File: src/rtl/stopwatch_pkg.sv
// Shared constants and state encoding for the stopwatch lap controller.
package stopwatch_pkg;

    typedef enum logic [1:0] {
        IDLE    = 2'd0,
        RUNNING = 2'd1,
        PAUSED  = 2'd2,
        RECALL  = 2'd3
    } state_t;

    localparam int TIME_W  = 24;
    localparam int DIGIT_W = 4;

    // Digit fields inside the time word: {min_h, min_l, sec_h, sec_l, hsec_h, hsec_l}
    localparam int HSEC_L_LSB = 0;
    localparam int HSEC_H_LSB = 4;
    localparam int SEC_L_LSB  = 8;
    localparam int SEC_H_LSB  = 12;
    localparam int MIN_L_LSB  = 16;
    localparam int MIN_H_LSB  = 20;

    localparam int FREEZE_TICKS_DEF = 200;

endpackage

File: src/rtl/stopwatch_lap_ctrl_lap_buffer.sv
// Lap register file: sequential writes with a saturating count, clear, and
// a combinational read port.
module lap_buffer #(
    parameter int DEPTH = 4,
    parameter int TW    = 24,
    localparam int IW   = $clog2(DEPTH),
    localparam int CW   = IW + 1
) (
    input  logic          clk,
    input  logic          rst_n,
    input  logic          wr_en,
    input  logic [TW-1:0] wr_data,
    input  logic          clr,
    input  logic [IW-1:0] rd_idx,
    output logic [TW-1:0] rd_data,
    output logic [IW-1:0] wptr,
    output logic [CW-1:0] count,
    output logic          full
);

    logic [TW-1:0] mem [DEPTH];
    logic [CW-1:0] count_q;

    // Laps are only ever appended or cleared all at once, so the write
    // pointer is simply the fill count.
    assign wptr    = count_q[IW-1:0];
    assign count   = count_q;
    assign full    = (count_q == CW'(DEPTH));
    assign rd_data = mem[rd_idx];

    always_ff @(posedge clk or negedge rst_n) begin
        if (!rst_n) begin
            count_q <= '0;
            for (int i = 0; i < DEPTH; i++) begin
                mem[i] <= '0;
            end
        end else if (clr) begin
            count_q <= '0;
        end else if (wr_en && !full) begin
            mem[wptr] <= wr_data;
            count_q   <= count_q + CW'(1);
        end
    end

endmodule

File: src/rtl/stopwatch_lap_ctrl.sv
// Stopwatch sequencing: key decode into counter controls, lap capture with a
// timed display freeze, and lap recall while paused.
module stopwatch_lap_ctrl
    import stopwatch_pkg::*;
#(
    parameter int LAP_DEPTH    = 4,
    parameter int FREEZE_TICKS = FREEZE_TICKS_DEF,
    parameter int TW           = TIME_W,
    localparam int IW          = $clog2(LAP_DEPTH),
    localparam int CW          = IW + 1
) (
    input  logic          clk,
    input  logic          rst_n,
    input  logic          key_s_pressed,
    input  logic          key_r_pressed,
    input  logic          key_l_pressed,
    input  logic          tick_100hz,
    input  logic [TW-1:0] time_bcd,
    output logic          cnt_en,
    output logic          cnt_clr,
    output logic [TW-1:0] disp_bcd,
    output logic          disp_is_lap,
    output logic [IW-1:0] lap_idx,
    output logic [CW-1:0] lap_count,
    output logic          lap_full,
    output logic [1:0]    state_o
);

    localparam int FW = $clog2(FREEZE_TICKS + 1);

    state_t        state;
    logic [FW-1:0] freeze_cnt;
    logic [IW-1:0] lap_idx_q;
    logic [IW-1:0] wptr;
    logic [TW-1:0] rd_data;
    logic          buf_wr;
    logic          buf_clr;

    // Keys are one-cycle pulses with no handshake; when several coincide,
    // S beats R beats L and the losers are simply dropped.
    assign buf_wr  = (state == RUNNING) && key_l_pressed && !key_s_pressed && !key_r_pressed;
    assign buf_clr = ((state == PAUSED) || (state == RECALL)) && key_r_pressed && !key_s_pressed;

    lap_buffer #(
        .DEPTH (LAP_DEPTH),
        .TW    (TW)
    ) u_lap_buffer (
        .clk     (clk),
        .rst_n   (rst_n),
        .wr_en   (buf_wr),
        .wr_data (time_bcd),
        .clr     (buf_clr),
        .rd_idx  (lap_idx_q),
        .rd_data (rd_data),
        .wptr    (wptr),
        .count   (lap_count),
        .full    (lap_full)
    );

    always_ff @(posedge clk or negedge rst_n) begin
        if (!rst_n) begin
            state      <= IDLE;
            freeze_cnt <= '0;
            lap_idx_q  <= '0;
        end else begin
            case (state)
                IDLE: begin
                    freeze_cnt <= '0;
                    if (key_s_pressed) state <= RUNNING;
                end
                RUNNING: begin
                    if (tick_100hz && freeze_cnt != '0) freeze_cnt <= freeze_cnt - FW'(1);
                    if (key_s_pressed) begin
                        state      <= PAUSED;
                        freeze_cnt <= '0;
                    end else if (buf_wr && !lap_full) begin
                        freeze_cnt <= FW'(FREEZE_TICKS);
                        lap_idx_q  <= wptr;
                    end
                end
                PAUSED: begin
                    freeze_cnt <= '0;
                    if (key_s_pressed) begin
                        state <= RUNNING;
                    end else if (key_r_pressed) begin
                        state     <= IDLE;
                        lap_idx_q <= '0;
                    end else if (key_l_pressed && lap_count != '0) begin
                        state     <= RECALL;
                        lap_idx_q <= '0;
                    end
                end
                RECALL: begin
                    freeze_cnt <= '0;
                    if (key_s_pressed) begin
                        state <= PAUSED;
                    end else if (key_r_pressed) begin
                        state     <= IDLE;
                        lap_idx_q <= '0;
                    end else if (key_l_pressed) begin
                        lap_idx_q <= ({1'b0, lap_idx_q} == lap_count - CW'(1)) ? '0 : lap_idx_q + IW'(1);
                    end
                end
                default: begin
                    state      <= IDLE;
                    freeze_cnt <= '0;
                    lap_idx_q  <= '0;
                end
            endcase
        end
    end

    assign cnt_en      = (state == RUNNING);
    assign cnt_clr     = (state == IDLE);
    assign disp_is_lap = ((state == RUNNING) && freeze_cnt != '0) || (state == RECALL);
    assign disp_bcd    = disp_is_lap ? rd_data : time_bcd;
    assign lap_idx     = lap_idx_q;
    assign state_o     = state;

endmodule

File: config.mk
export PLATFORM = ihp-sg13g2
export DESIGN_NAME = stopwatch_lap_ctrl
export DESIGN_NICKNAME = d
export VERILOG_FILES = /design/src/rtl/stopwatch_pkg.sv /design/src/rtl/stopwatch_lap_ctrl_lap_buffer.sv /design/src/rtl/stopwatch_lap_ctrl.sv
export SDC_FILE = /design/constraint.sdc
export NUM_CORES = 1
export LEC_CHECK = 0
export ABC_AREA = 1
export BUFFER_PORTS_ARGS = -buffer_cell sg13g2_buf_4
export CORE_AREA = 20 20 162 165
export CTS_CLUSTER_DIAMETER = 150
export DETAILED_ROUTE_END_ITERATION = 10
export DIE_AREA = 0 0 182 185
export PLACE_DENSITY = 0.74
export SLEW_MARGIN = 30
export SYNTH_ARGS = -nofsm -noshare
export SYNTH_HDL_FRONTEND = slang
export SYNTH_HIERARCHICAL = 1
export SYNTH_SLANG_ARGS = --single-unit
File: constraint.sdc
create_clock -name clk -period 4.3 [get_ports clk]
set_input_delay 1.29 -clock clk [delete_from_list [all_inputs] [get_ports clk]]
set_output_delay 1.29 -clock clk [all_outputs]
set_load 0.02 [all_outputs]
# Word-level counts from Yosys, hierarchy flattened
# Cells that the tools add are included.
[op_classes]
n_addsub = 4
n_lt_le_gt_ge = 3
n_eq_ne = 16
mux = 31
bitwise = 3
n_reduce_logical = 24
[ops]
columns = ["op", "n"]
rows = [
  ["$bwmux 96", 1],
  ["$mux 24", 4],
  ["$bmux 24 s2", 1],
  ["$demux 24 s2", 1],
  ["$mux 2", 16],
  ["$mux 8", 3],
  ["$pmux 8 s2", 1],
  ["$logic_and 1x1->1", 10],
  ["$ne 2x2->1 const B", 5],
  ["$pmux 2 s4", 1],
  ["$reduce_bool 8->1", 1],
  ["$sub 8x1->8 const B", 1],
  ["$reduce_and 7->1", 1],
  ["$ge 3x3->1 const B", 2],
  ["$mux 3", 2],
  ["$ne 3x3->1 const B", 2],
  ["$not 2->3", 2],
  ["$pmux 2 s3", 1],
  ["$reduce_bool 3->1", 2],
  ["$eq 2x2->1 const B", 2],
  ["$ne 4x2->1 const B", 1],
  ["$ne 4x3->1 const B", 1],
  ["$reduce_and 4->1", 1],
  ["$add 3x1->3 const B", 1],
  ["15 further kinds", 18],
]
[word_totals]
ff_bits = 111
out_inout_bits = 35

# Longest topological paths before layout
# Gate-level depths: netlist of run 1.
[logic_depth]
depth_word = 8
ltp_mapped = 12
depth_no_buf = 11

# Cells and area by module
# Netlist of run 1, hierarchy kept.
[by_module_without_submodules]
columns = ["module", "instances", "cells_per_inst", "area_per_inst_um2", "seq_area_each_um2"]
rows = [
  ["lap_buffer", 1, 529, 8368.9, 4849.9],
  ["stopwatch_lap_ctrl", 1, 193, 2070.2, 587.9],
]

# Worst setup path after synthesis of run 1
# OpenSTA, ideal clock, no wires.
[synth_path]
path_kind = "input -> output"
startpoint = "in time_bcd[18]"
endpoint = "out disp_bcd[18]"
t_arrival_ns = 1.434
slack_ns = 1.576
stages = 2
n_path_buf = 0
path_cell_list = "nand2_1 -> o21ai_1"
[synth_via]
elab_chain_len = 1
[synth_lines]
columns = ["element", "line_no", "rtl"]
rows = [
  ["start, declared", "stopwatch_lap_ctrl.sv:18", "input logic [TW-1:0] time_bcd,"],
  ["$mux 24", "stopwatch_lap_ctrl.sv:116", "assign disp_bcd = disp_is_lap ? rd_data : time_bcd;"],
  ["end, declared", "stopwatch_lap_ctrl.sv:21", "output logic [TW-1:0] disp_bcd,"],
]
# Every way passes these cells.

# Worst setup path after layout of run 1
[layout_path]
startpoint = "reg freeze_cnt[0]"
endpoint = "out disp_bcd[15]"
[layout_via]
elab_chain_len = 4
[layout_lines]
columns = ["element", "line_no", "rtl"]
rows = [
  ["start, declared", "stopwatch_lap_ctrl.sv:32", "logic [FW-1:0] freeze_cnt;"],
  ["start signal, assigned", "stopwatch_lap_ctrl.sv:72", "if (tick_100hz && freeze_cnt != '0) freeze_cnt <= freeze_cnt - FW'(1);"],
  ["start signal, assigned", "stopwatch_lap_ctrl.sv:77", "freeze_cnt <= FW'(FREEZE_TICKS);"],
  ["$reduce_bool 8->1", "stopwatch_lap_ctrl.sv:115", "assign disp_is_lap = ((state == RUNNING) && freeze_cnt != '0) || (state == RECALL);"],
  ["$logic_and 1x1->1", "stopwatch_lap_ctrl.sv:115", ""],
  ["$logic_or 1x1->1", "stopwatch_lap_ctrl.sv:115", ""],
  ["$mux 24", "stopwatch_lap_ctrl.sv:116", ""],
]
# Every way passes these cells.

==> impl_metrics.toml, run 1 <==
[clock_network]
cts.repair.resized = 0
insertion_delay_ns = 0.30
cts_buffers = 17
clk_pin_slew_ns = 0.03
cts_tree = "done"
cts_setup_buffers = 0
htreeDepth = 4
cts-root-buf = "buf_8"
hold_buffers = 0
clockBufferDepth = 2
cts_sinks = 111

[floorplan]
initial_core_util_pct = 52.7
die_y_um = 185
die_x_um = 182
io_pins = 65
core_area_um2 = 19800
dieArea_um2 = 33700
num_rows = 37
nWellTaps = 0

[routing]
first_pass_iters = 4
drtIter0Drc = 340
viasPerCell = 6.37
drt-metal2-wl_um = 10900
routed_wirelength_um = 21100
final_antenna_net_count = 0
wl_metal4_um = 684
metal3_length_um = 9520
route.detailed.drc = 0
dr_total_vias = 5329
wl_per_cell_um = 25.2

[power_and_ir_drop]
pwr-share-comb_pct = 34.7
p_switching_uw = 1270
power.leakage_uw = 0.551
p_per_area_nw_per_um2 = 339
ir_worst_vdd_mv = 4.64
p_seq_share_pct = 45.2
intPower_uw = 2890
swShare_pct = 30.5
p_clk_share_pct = 20.1

[place]
dp_hpwl_um = 16400
dp_slack_ns = 1.19
gp_congestion = 0.527
io_buffers = 64
place_area_um2 = 11500

[logic_synthesis]
syn_avg_cell_area_um2 = 14.5
synth_seq_cells = 111
syn_area_um2 = 10400
synthTopCellsByArea = "dfrbpq_1 (52%), nand2_1 (16%), o21ai_1 (8.9%)"
synthDominantCellAreaShare_pct = 52.1
yosysTopAreaCell = "dfrbpq_1"
synth_seq_area_share_pct = 52.1
synthCells = 722
yosysUniqueCellTypes = 26
syn_nets = 752
yosysWarnings = 4

[sta]
tns_ns = 0
skew_ns = 0.00750
fmax_mhz = 289
worst_slack_ns = 0.840
drv_fanout = 1
hold_violations = 0
max_slew.worst_pin.slew_ns = 0.371
finalCriticalPeriod_ns = 3.46
fin_crit_sh_pct = 80.5
maxSlewHeadroom_pct = 85.2
rsz0062_at_grt = "false"
setup_viol = 0
slew_violations = 0

[final_layout]
mostFrequentLayoutCell = "nand2_1"
antennaDiodeCount = 0
mostFrequentLayoutCells = "nand2_1 (229), dfrbpq_1 (111), o21ai_1 (102)"
layout-drive-gt1-share_pct = 10.9
seqCellArea_um2 = 5440
area_growth_pct = 17.7
multiInputGateArea_um2 = 4190
fill_cells = 1004
stdcell_area_um2 = 12300
final_util_pct = 62.1
final_net_count = 868

[job]
cap_viol_max_count = 0

[status]
outcome = "finished, violations left"
violations = "fanout limit"

[setup_path]
required_ns = 3.01
start_kind = "register"
arrival_ns = 2.17
cp-end-kind = "primary output"
crit_type = "register to primary output"
worstPathMaxFanout = 8

[grt]
grt_max_degree = 17
gr-usage-all-layers_pct = 8.65
grt_pass1_wl_um = 34000
grt_pass1_vias = 5377
grt-ovfl-total = 0
antenna_found_initial = 0

[worst_hold_path]
min_path_type = "register to register"
==> Yosys cell counts (all sizes together) <==
cell	number
a21o	1
a21oi	52
a22oi	24
and3	1
buf	48
dfrbpq	111
inv	71
nand2	232
nand2b	2
nand3	18
nand3b	1
nand4	27
nor2	16
nor2b	3
nor3	7
o21ai	102
xnor2	3
xor2	3
==> state kept, by name, summed over array words and instances, names as in the netlist <==
signal	flops
state_o	2
u_lap_buffer/mem	96
u_lap_buffer/count	3
freeze_cnt	8
lap_idx	2
==> critical path, cell delays in order, from the launching register on <==
cell and delay (ns):
dfrbpq_1 0.20, nor2_2 0.10, nand3_1 0.20, nor3_2 0.17, nand4_1 0.14, nand2_2 0.12, buf_1 0.18, buf_1 0.23
buf_1 0.22, nand2_1 0.10, o21ai_1 0.07, buf_4 0.14
==> final timing paths <==
kind / start / to / slack, ns / depth (start not counted)
worst min-delay path: u_lap_buffer/mem[55]$_DFFE_PN0P_ / u_lap_buffer/mem[55]$_DFFE_PN0P_ / 0.29 / 2
worst max register to register: state_o[0]$_DFFE_PN0P_ / u_lap_buffer/mem[51]$_DFFE_PN0P_ / 2.26 / 10
min in group asynchronous: rst_n / u_lap_buffer/mem[89]$_DFFE_PN0P_ / 1.22 / 1
worst min register to register: u_lap_buffer/mem[55]$_DFFE_PN0P_ / u_lap_buffer/mem[55]$_DFFE_PN0P_ / 0.29 / 2
worst max-delay path: freeze_cnt[0]$_DFFE_PN0P_ / disp_bcd[15] / 0.84 / 11
max in group asynchronous: rst_n / freeze_cnt[4]$_DFFE_PN0P_ / 2.05 / 5
==> through the flow <==
| step | total power [µW] | hold WS (ns) | std cells |
|---|---|---|---|
| after floorplan | 2770 | 0.268 | 722 |
| after global placement | 3280 | 0.278 | 819 |
| after detailed placement | 3330 | 0.282 | 819 |
| after CTS | 4170 | 0.292 | 837 |
| after global routing | 4390 | 0.302 | 837 |
| final | 4160 | 0.292 | 837 |
==> power groups by stage <==
stage / clock network, µW / registers (µW) / logic (µW)
after floorplan: 0 / 1880 / 894
after global placement: 0 / 1890 / 1400
after detailed placement: 0 / 1890 / 1430
after CTS: 849 / 1880 / 1440
after global routing: 887 / 1900 / 1600
final: 838 / 1880 / 1440
==> cell type report <==
type | instances | share of cell area (%)
inverters | 71 | 3.22
flip-flops and latches | 111 | 44.2
clock inverters | 1 | 0.0443
repair buffers | 145 | 12.3
clock buffers | 17 | 6.10
multi-input cells | 492 | 34.1
==> kinds of logic after synthesis <==
family                    synth area share [%]
AOI/OAI and AO/OA                         16.0
xor gates and xnor gates                 0.834
DFF                                       52.1
buffers and inverters                     7.82
and+or+nand+nor                           23.3
==> routing by layer <==
metal	vias up	GRT usage (%)	share of wire (%)
Metal1	2691	-	-
Metal2	2489	21.7	52
Metal3	145	13.8	45
Metal4	4	0.0543	3.2
Metal5	-	0	0.095
Power figures use the tool's default switching activity.
==> run 2: changes to the inputs <==
==> constraint.sdc (replaced) <==
create_clock -name clk -period 3.45 [get_ports clk]
set_input_delay 1.035 -clock clk [delete_from_list [all_inputs] [get_ports clk]]
set_output_delay 1.035 -clock clk [all_outputs]
set_load 0.02 [all_outputs]
==> impl_metrics.toml, run 2 (same netlist as run 1, synthesis figures left out) <==
[status]
outcome = "finished, violations left"
violations = "fanout limit"

[floorplan]
num_rows = 37
die_y_um = 185
initial_core_util_pct = 52.7
core_area_um2 = 19800
io_pins = 65
dieArea_um2 = 33700
nWellTaps = 0
die_x_um = 182

[setup_path]
required_ns = 2.41
crit_path_top_delay_cell = "dfrbpq_1"
worstPathMaxFanout = 8
arrival_ns = 1.95
path_cells = "nor2_2 -> nand3_1 -> nor3_2 -> nand4_1 -> nand2_2 -> buf_1 -> buf_1 -> nand2_1 -> o21ai_1 -> buf_4"
path_common_cell = "buf_1"
max_stage_delay_ns = 0.21
crit_type = "register to primary output"
start_kind = "register"
worstReg2RegStart = "state_o[0]$_DFFE_PN0P_"
cp-end-kind = "primary output"
cp-startpoint = "freeze_cnt[0]$_DFFE_PN0P_"

[final_layout]
fin_cells = 841
final_net_count = 872
area_growth_pct = 18.0
fill_cells = 1028
layout-drive-gt1-share_pct = 10.8
multiInputGateArea_um2 = 4190
regMostFlops = "u_lap_buffer/mem"
antennaDiodeCount = 0
mostFrequentLayoutCells = "nand2_1 (229), dfrbpq_1 (111), o21ai_1 (102)"
mostFrequentLayoutCell = "nand2_1"
largest_register_ffs = 96
seqCellArea_um2 = 5440

[grt]
grt_pass1_vias = 5400
antenna_found_initial = 0
gr-usage-all-layers_pct = 8.72
grt_max_degree = 17
grt_pass1_wl_um = 34400
grt-ovfl-total = 0

[clock_network]
cts.repair.resized = 0
cts-root-buf = "buf_8"
cts_sinks = 111
hold_buffers = 0
clockBufferDepth = 2
cts_setup_buffers = 0
cts_buffers = 17
insertion_delay_ns = 0.30
htreeDepth = 4
clk_pin_slew_ns = 0.03
cts_tree = "done"

[routing]
route.detailed.drc = 0
routed_wirelength_um = 21000
final_antenna_net_count = 0
first_pass_iters = 5
viasPerCell = 6.43
dr_total_vias = 5409
wl_per_cell_um = 25.0
drtIter0Drc = 416

[power_and_ir_drop]
ir_worst_vdd_mv = 7.78
power.leakage_uw = 0.540
pwr-share-comb_pct = 34.6
intPower_uw = 3610
p_per_area_nw_per_um2 = 422
swShare_pct = 30.5
p_switching_uw = 1580
p_seq_share_pct = 45.1
p_clk_share_pct = 20.3

[sta]
setup_viol = 0
tns_ns = 0
finalCriticalPeriod_ns = 2.99
slew_violations = 0
skew_ns = 0.00570
drv_fanout = 1
fmax_mhz = 335
hold_violations = 0
max_slew.worst_pin.slew_ns = 0.560
fin_crit_sh_pct = 86.6
rsz0062_at_grt = "false"
maxSlewHeadroom_pct = 77.7

[place]
dp_hpwl_um = 16200
place_inst = 823
gp_congestion = 0.529
io_buffers = 64

[worst_hold_path]
min_path_type = "register to register"
hold_start = "u_lap_buffer/mem[3]$_DFFE_PN0P_"

[job]
cap_viol_max_count = 0
-- run 2: cell types whose count changed in the layout (fill, tap and decap cells not counted) --
cell | previous run | this run
buf_1 | 81 | 85
-- run 2: cell type report --
| cell class | instances | area share, % |
|---|---|---|
| Inverter | 71 | 3.21 |
| Multi-Input combinational cell | 492 | 34.0 |
| Sequential cell | 111 | 44.1 |
| Clock buffer | 17 | 6.08 |
| Clock inverter | 1 | 0.0442 |
| Timing Repair Buffer | 149 | 12.5 |
-- run 2: worst paths after layout --
path / endpoint / slack (ns) / cells after the start
worst min-delay path: u_lap_buffer/mem[3]$_DFFE_PN0P_ / 0.29 / 2
min in group asynchronous: u_lap_buffer/mem[40]$_DFFE_PN0P_ / 0.94 / 1
worst max register to register: u_lap_buffer/mem[19]$_DFFE_PN0P_ / 1.57 / 10
worst min register to register: u_lap_buffer/mem[3]$_DFFE_PN0P_ / 0.29 / 2
max in group asynchronous: u_lap_buffer/mem[69]$_DFFE_PN0P_ / 1.74 / 4
worst max-delay path: disp_bcd[10] / 0.46 / 10
-- run 2: layer usage --
metal,global-route usage (%),wire (µm),vias to the layer above
Metal5,0,24,-
Metal4,0.149,960,3
Metal1,-,-,2708
Metal3,13.2,9280,186
Metal2,22.7,10800,2512
-- run 2: stage by stage --
step                      setup WS (ns)  total power, µW  hold slack (ns)  instance area (µm²)  util [%]
after detailed placement          0.749             4150            0.281                11600      58.4
final                             0.462             5190            0.291                12300      62.2
after global placement            0.878             4100            0.278                11600      58.4
after floorplan                    1.24             3460            0.268                10400         -
after global routing              0.230             5480            0.306                12300      62.2
after CTS                         0.425             5220            0.292                12300      62.2
-- run 2: worst max-delay path: cells and delay by family, from the launching register on --
family          cells  cell delay (ns)
simple gates        6             0.87
buf+inv             3             0.52
flops               1             0.21
compound gates      1             0.06
-- run 2: power groups by stage --
stage               registers (µW)  clock network, µW  logic, µW
detailed placement            2360                  0       1800
global placement              2350                  0       1750
CTS                           2340               1070       1810
floorplan                     2340                  0       1110
finish                        2340               1050       1800
global route                  2370               1110       2010
==> run 3: changes to the inputs <==
--- a/config.mk
+++ b/config.mk
@@ -5,12 +5,11 @@
 export SDC_FILE = /design/constraint.sdc
 export NUM_CORES = 1
 export LEC_CHECK = 0
-export ABC_AREA = 1
 export BUFFER_PORTS_ARGS = -buffer_cell sg13g2_buf_4
-export CORE_AREA = 20 20 162 165
+export CORE_AREA = 20 20 158 161
 export CTS_CLUSTER_DIAMETER = 150
 export DETAILED_ROUTE_END_ITERATION = 10
-export DIE_AREA = 0 0 182 185
+export DIE_AREA = 0 0 178 181
 export PLACE_DENSITY = 0.74
 export SLEW_MARGIN = 30
 export SYNTH_ARGS = -nofsm -noshare
==> impl_metrics.toml, run 3 <==
[setup_path]
worstPathMaxFanout = 8
crit_path_top_delay_cell = "o21ai_1"
path_buf_inv = 2
start_kind = "register"
arrival_ns = 1.87
crit_type = "register to primary output"
max_stage_delay_ns = 0.35
cp-end-kind = "primary output"
path_cells = "nor3_2 -> nand3_1 -> o21ai_1 -> buf_1 -> mux2_2 -> buf_4"
path_delay_family = "buffers and inverters"
required_ns = 2.41

[final_layout]
final_net_count = 505
mostFrequentLayoutCell = "dfrbpq_1"
layout-drive-gt1-share_pct = 22.2
largest_register_ffs = 96
regMostFlops = "u_lap_buffer/mem"
area_growth_pct = 12.6
stdcell_area_um2 = 11100
final_util_pct = 59.2
antennaDiodeCount = 0
mostFrequentLayoutCells = "dfrbpq_1 (111), mux2_1 (104), buf_4 (65)"

[logic_synthesis]
ys_top_cells_by_count = "dfrbpq_1 (111), mux2_1 (104), mux4_1 (24), mux2_2 (17), nor2_1 (16)"
synth_ff_type = "dfrbpq_1"
syn_area_um2 = 9860
synthDominantCellAreaShare_pct = 55.2
yosysUniqueCellTypes = 31
synthTopCellsByArea = "dfrbpq_1 (55%), mux2_1 (19%), mux4_1 (9.3%)"
syn_nets = 400
synth_seq_cells = 111
synthCells = 370
yosysTopAreaCell = "dfrbpq_1"
synth_seq_area_share_pct = 55.2
yosysWarnings = 4
syn_avg_cell_area_um2 = 26.6
synth.most_common_cell = "dfrbpq_1"

[sta]
finalCriticalPeriod_ns = 2.90
skew_ns = 0.00516
rsz0062_at_grt = "false"
slew_violations = 0
fin_crit_sh_pct = 84.1
tns_ns = 0
hold_ws_ns = 0.317
hold_violations = 0
max_slew.worst_pin.slew_ns = 0.362
drv_fanout = 1
fmax_mhz = 345
maxSlewHeadroom_pct = 85.6
setup_viol = 0

[floorplan]
initial_core_util_pct = 52.6
die_y_um = 181
num_rows = 36
core_area_um2 = 18700
nWellTaps = 0
die_x_um = 178
io_pins = 65
dieArea_um2 = 32200

[clock_network]
cts.repair.resized = 0
insertion_delay_ns = 0.34
cts_sinks = 111
cts_buffers = 17
hold_buffers = 0
clk_pin_slew_ns = 0.04
cts_setup_buffers = 0
cts-root-buf = "buf_4"
cts_tree = "done"
htreeDepth = 4
clockBufferDepth = 2

[routing]
route.detailed.drc = 0
first_pass_iters = 4
wl_per_cell_um = 33.9
final_antenna_net_count = 0
routed_wirelength_um = 16100
metal3_length_um = 7570
dr_total_vias = 3248
wl_metal4_um = 90
drtIter0Drc = 125
viasPerCell = 6.85
drt-metal2-wl_um = 8380

[grt]
grt_max_degree = 17
gr-usage-all-layers_pct = 6.75
grt_pass1_vias = 3687
grt-ovfl-total = 0
grt_pass1_wl_um = 25000
antenna_found_initial = 0

[place]
gp_congestion = 0.518
io_buffers = 64
dp_hpwl_um = 12200
place_area_um2 = 10700

[status]
outcome = "finished, violations left"
violations = "fanout limit"

[power_and_ir_drop]
ir_worst_vdd_mv = 3.72
power.leakage_uw = 0.560
p_per_area_nw_per_um2 = 411

[worst_hold_path]
min_path_type = "register to register"

[job]
cap_viol_max_count = 0
## run 3: power by group
part	switching [µW]	internal, µW
Combinational	482	835
Clock	290	351
Sequential	189	2410
## run 3: final timing paths
| kind | cells after the start | slack (ns) | start | to |
|---|---|---|---|---|
| setup / recovery | 6 | 0.55 | freeze_cnt[0]$_DFFE_PN0P_ | disp_bcd[1] |
| hold / removal | 1 | 0.32 | u_lap_buffer/mem[21]$_DFFE_PN0P_ | u_lap_buffer/mem[21]$_DFFE_PN0P_ |
| setup reg to reg | 8 | 1.55 | state_o[0]$_DFFE_PN0P_ | u_lap_buffer/mem[26]$_DFFE_PN0P_ |
| hold reg to reg | 1 | 0.32 | u_lap_buffer/mem[21]$_DFFE_PN0P_ | u_lap_buffer/mem[21]$_DFFE_PN0P_ |
| max in group asynchronous | 4 | 1.79 | rst_n | u_lap_buffer/mem[7]$_DFFE_PN0P_ |
| min in group asynchronous | 1 | 0.90 | rst_n | u_lap_buffer/mem[73]$_DFFE_PN0P_ |
## run 3: area by class of cell
cell class	instances	area (µm²)
Clock inverter	1	5.44
Clock buffer	17	392
Inverter	9	49.0
Timing Repair Buffer	106	1230
Sequential cell	111	5440
Multi-Input combinational cell	230	3980
Fill cell	898	7650
## run 3: per-layer routing
metal   part of all wire, %  global-route usage (%)  up-vias
Metal1                    -                       -     1680
Metal5                0.087                       0        -
Metal2                   52                    15.8     1545
Metal3                   47                    11.6       21
Metal4                 0.56                       0        2
## run 3: cells by family after synthesis
kind of cell           synth area share (%)
flip-flops                             55.2
buffers and inverters                  4.47
multiplexers                           31.9
XOR/XNOR                              0.736
AND/OR/NAND/NOR                        5.50
AO/OA/AOI/OAI                          2.26
## run 3: through the flow
| stage | power [µW] | cells | setup slack [ns] |
|---|---|---|---|
| after floorplan | 3560 | 370 | 1.23 |
| after global placement | 3920 | 456 | 0.926 |
| after detailed placement | 3940 | 456 | 0.899 |
| after CTS | 4580 | 474 | 0.528 |
| after global routing | 4730 | 474 | 0.370 |
| final | 4560 | 474 | 0.549 |
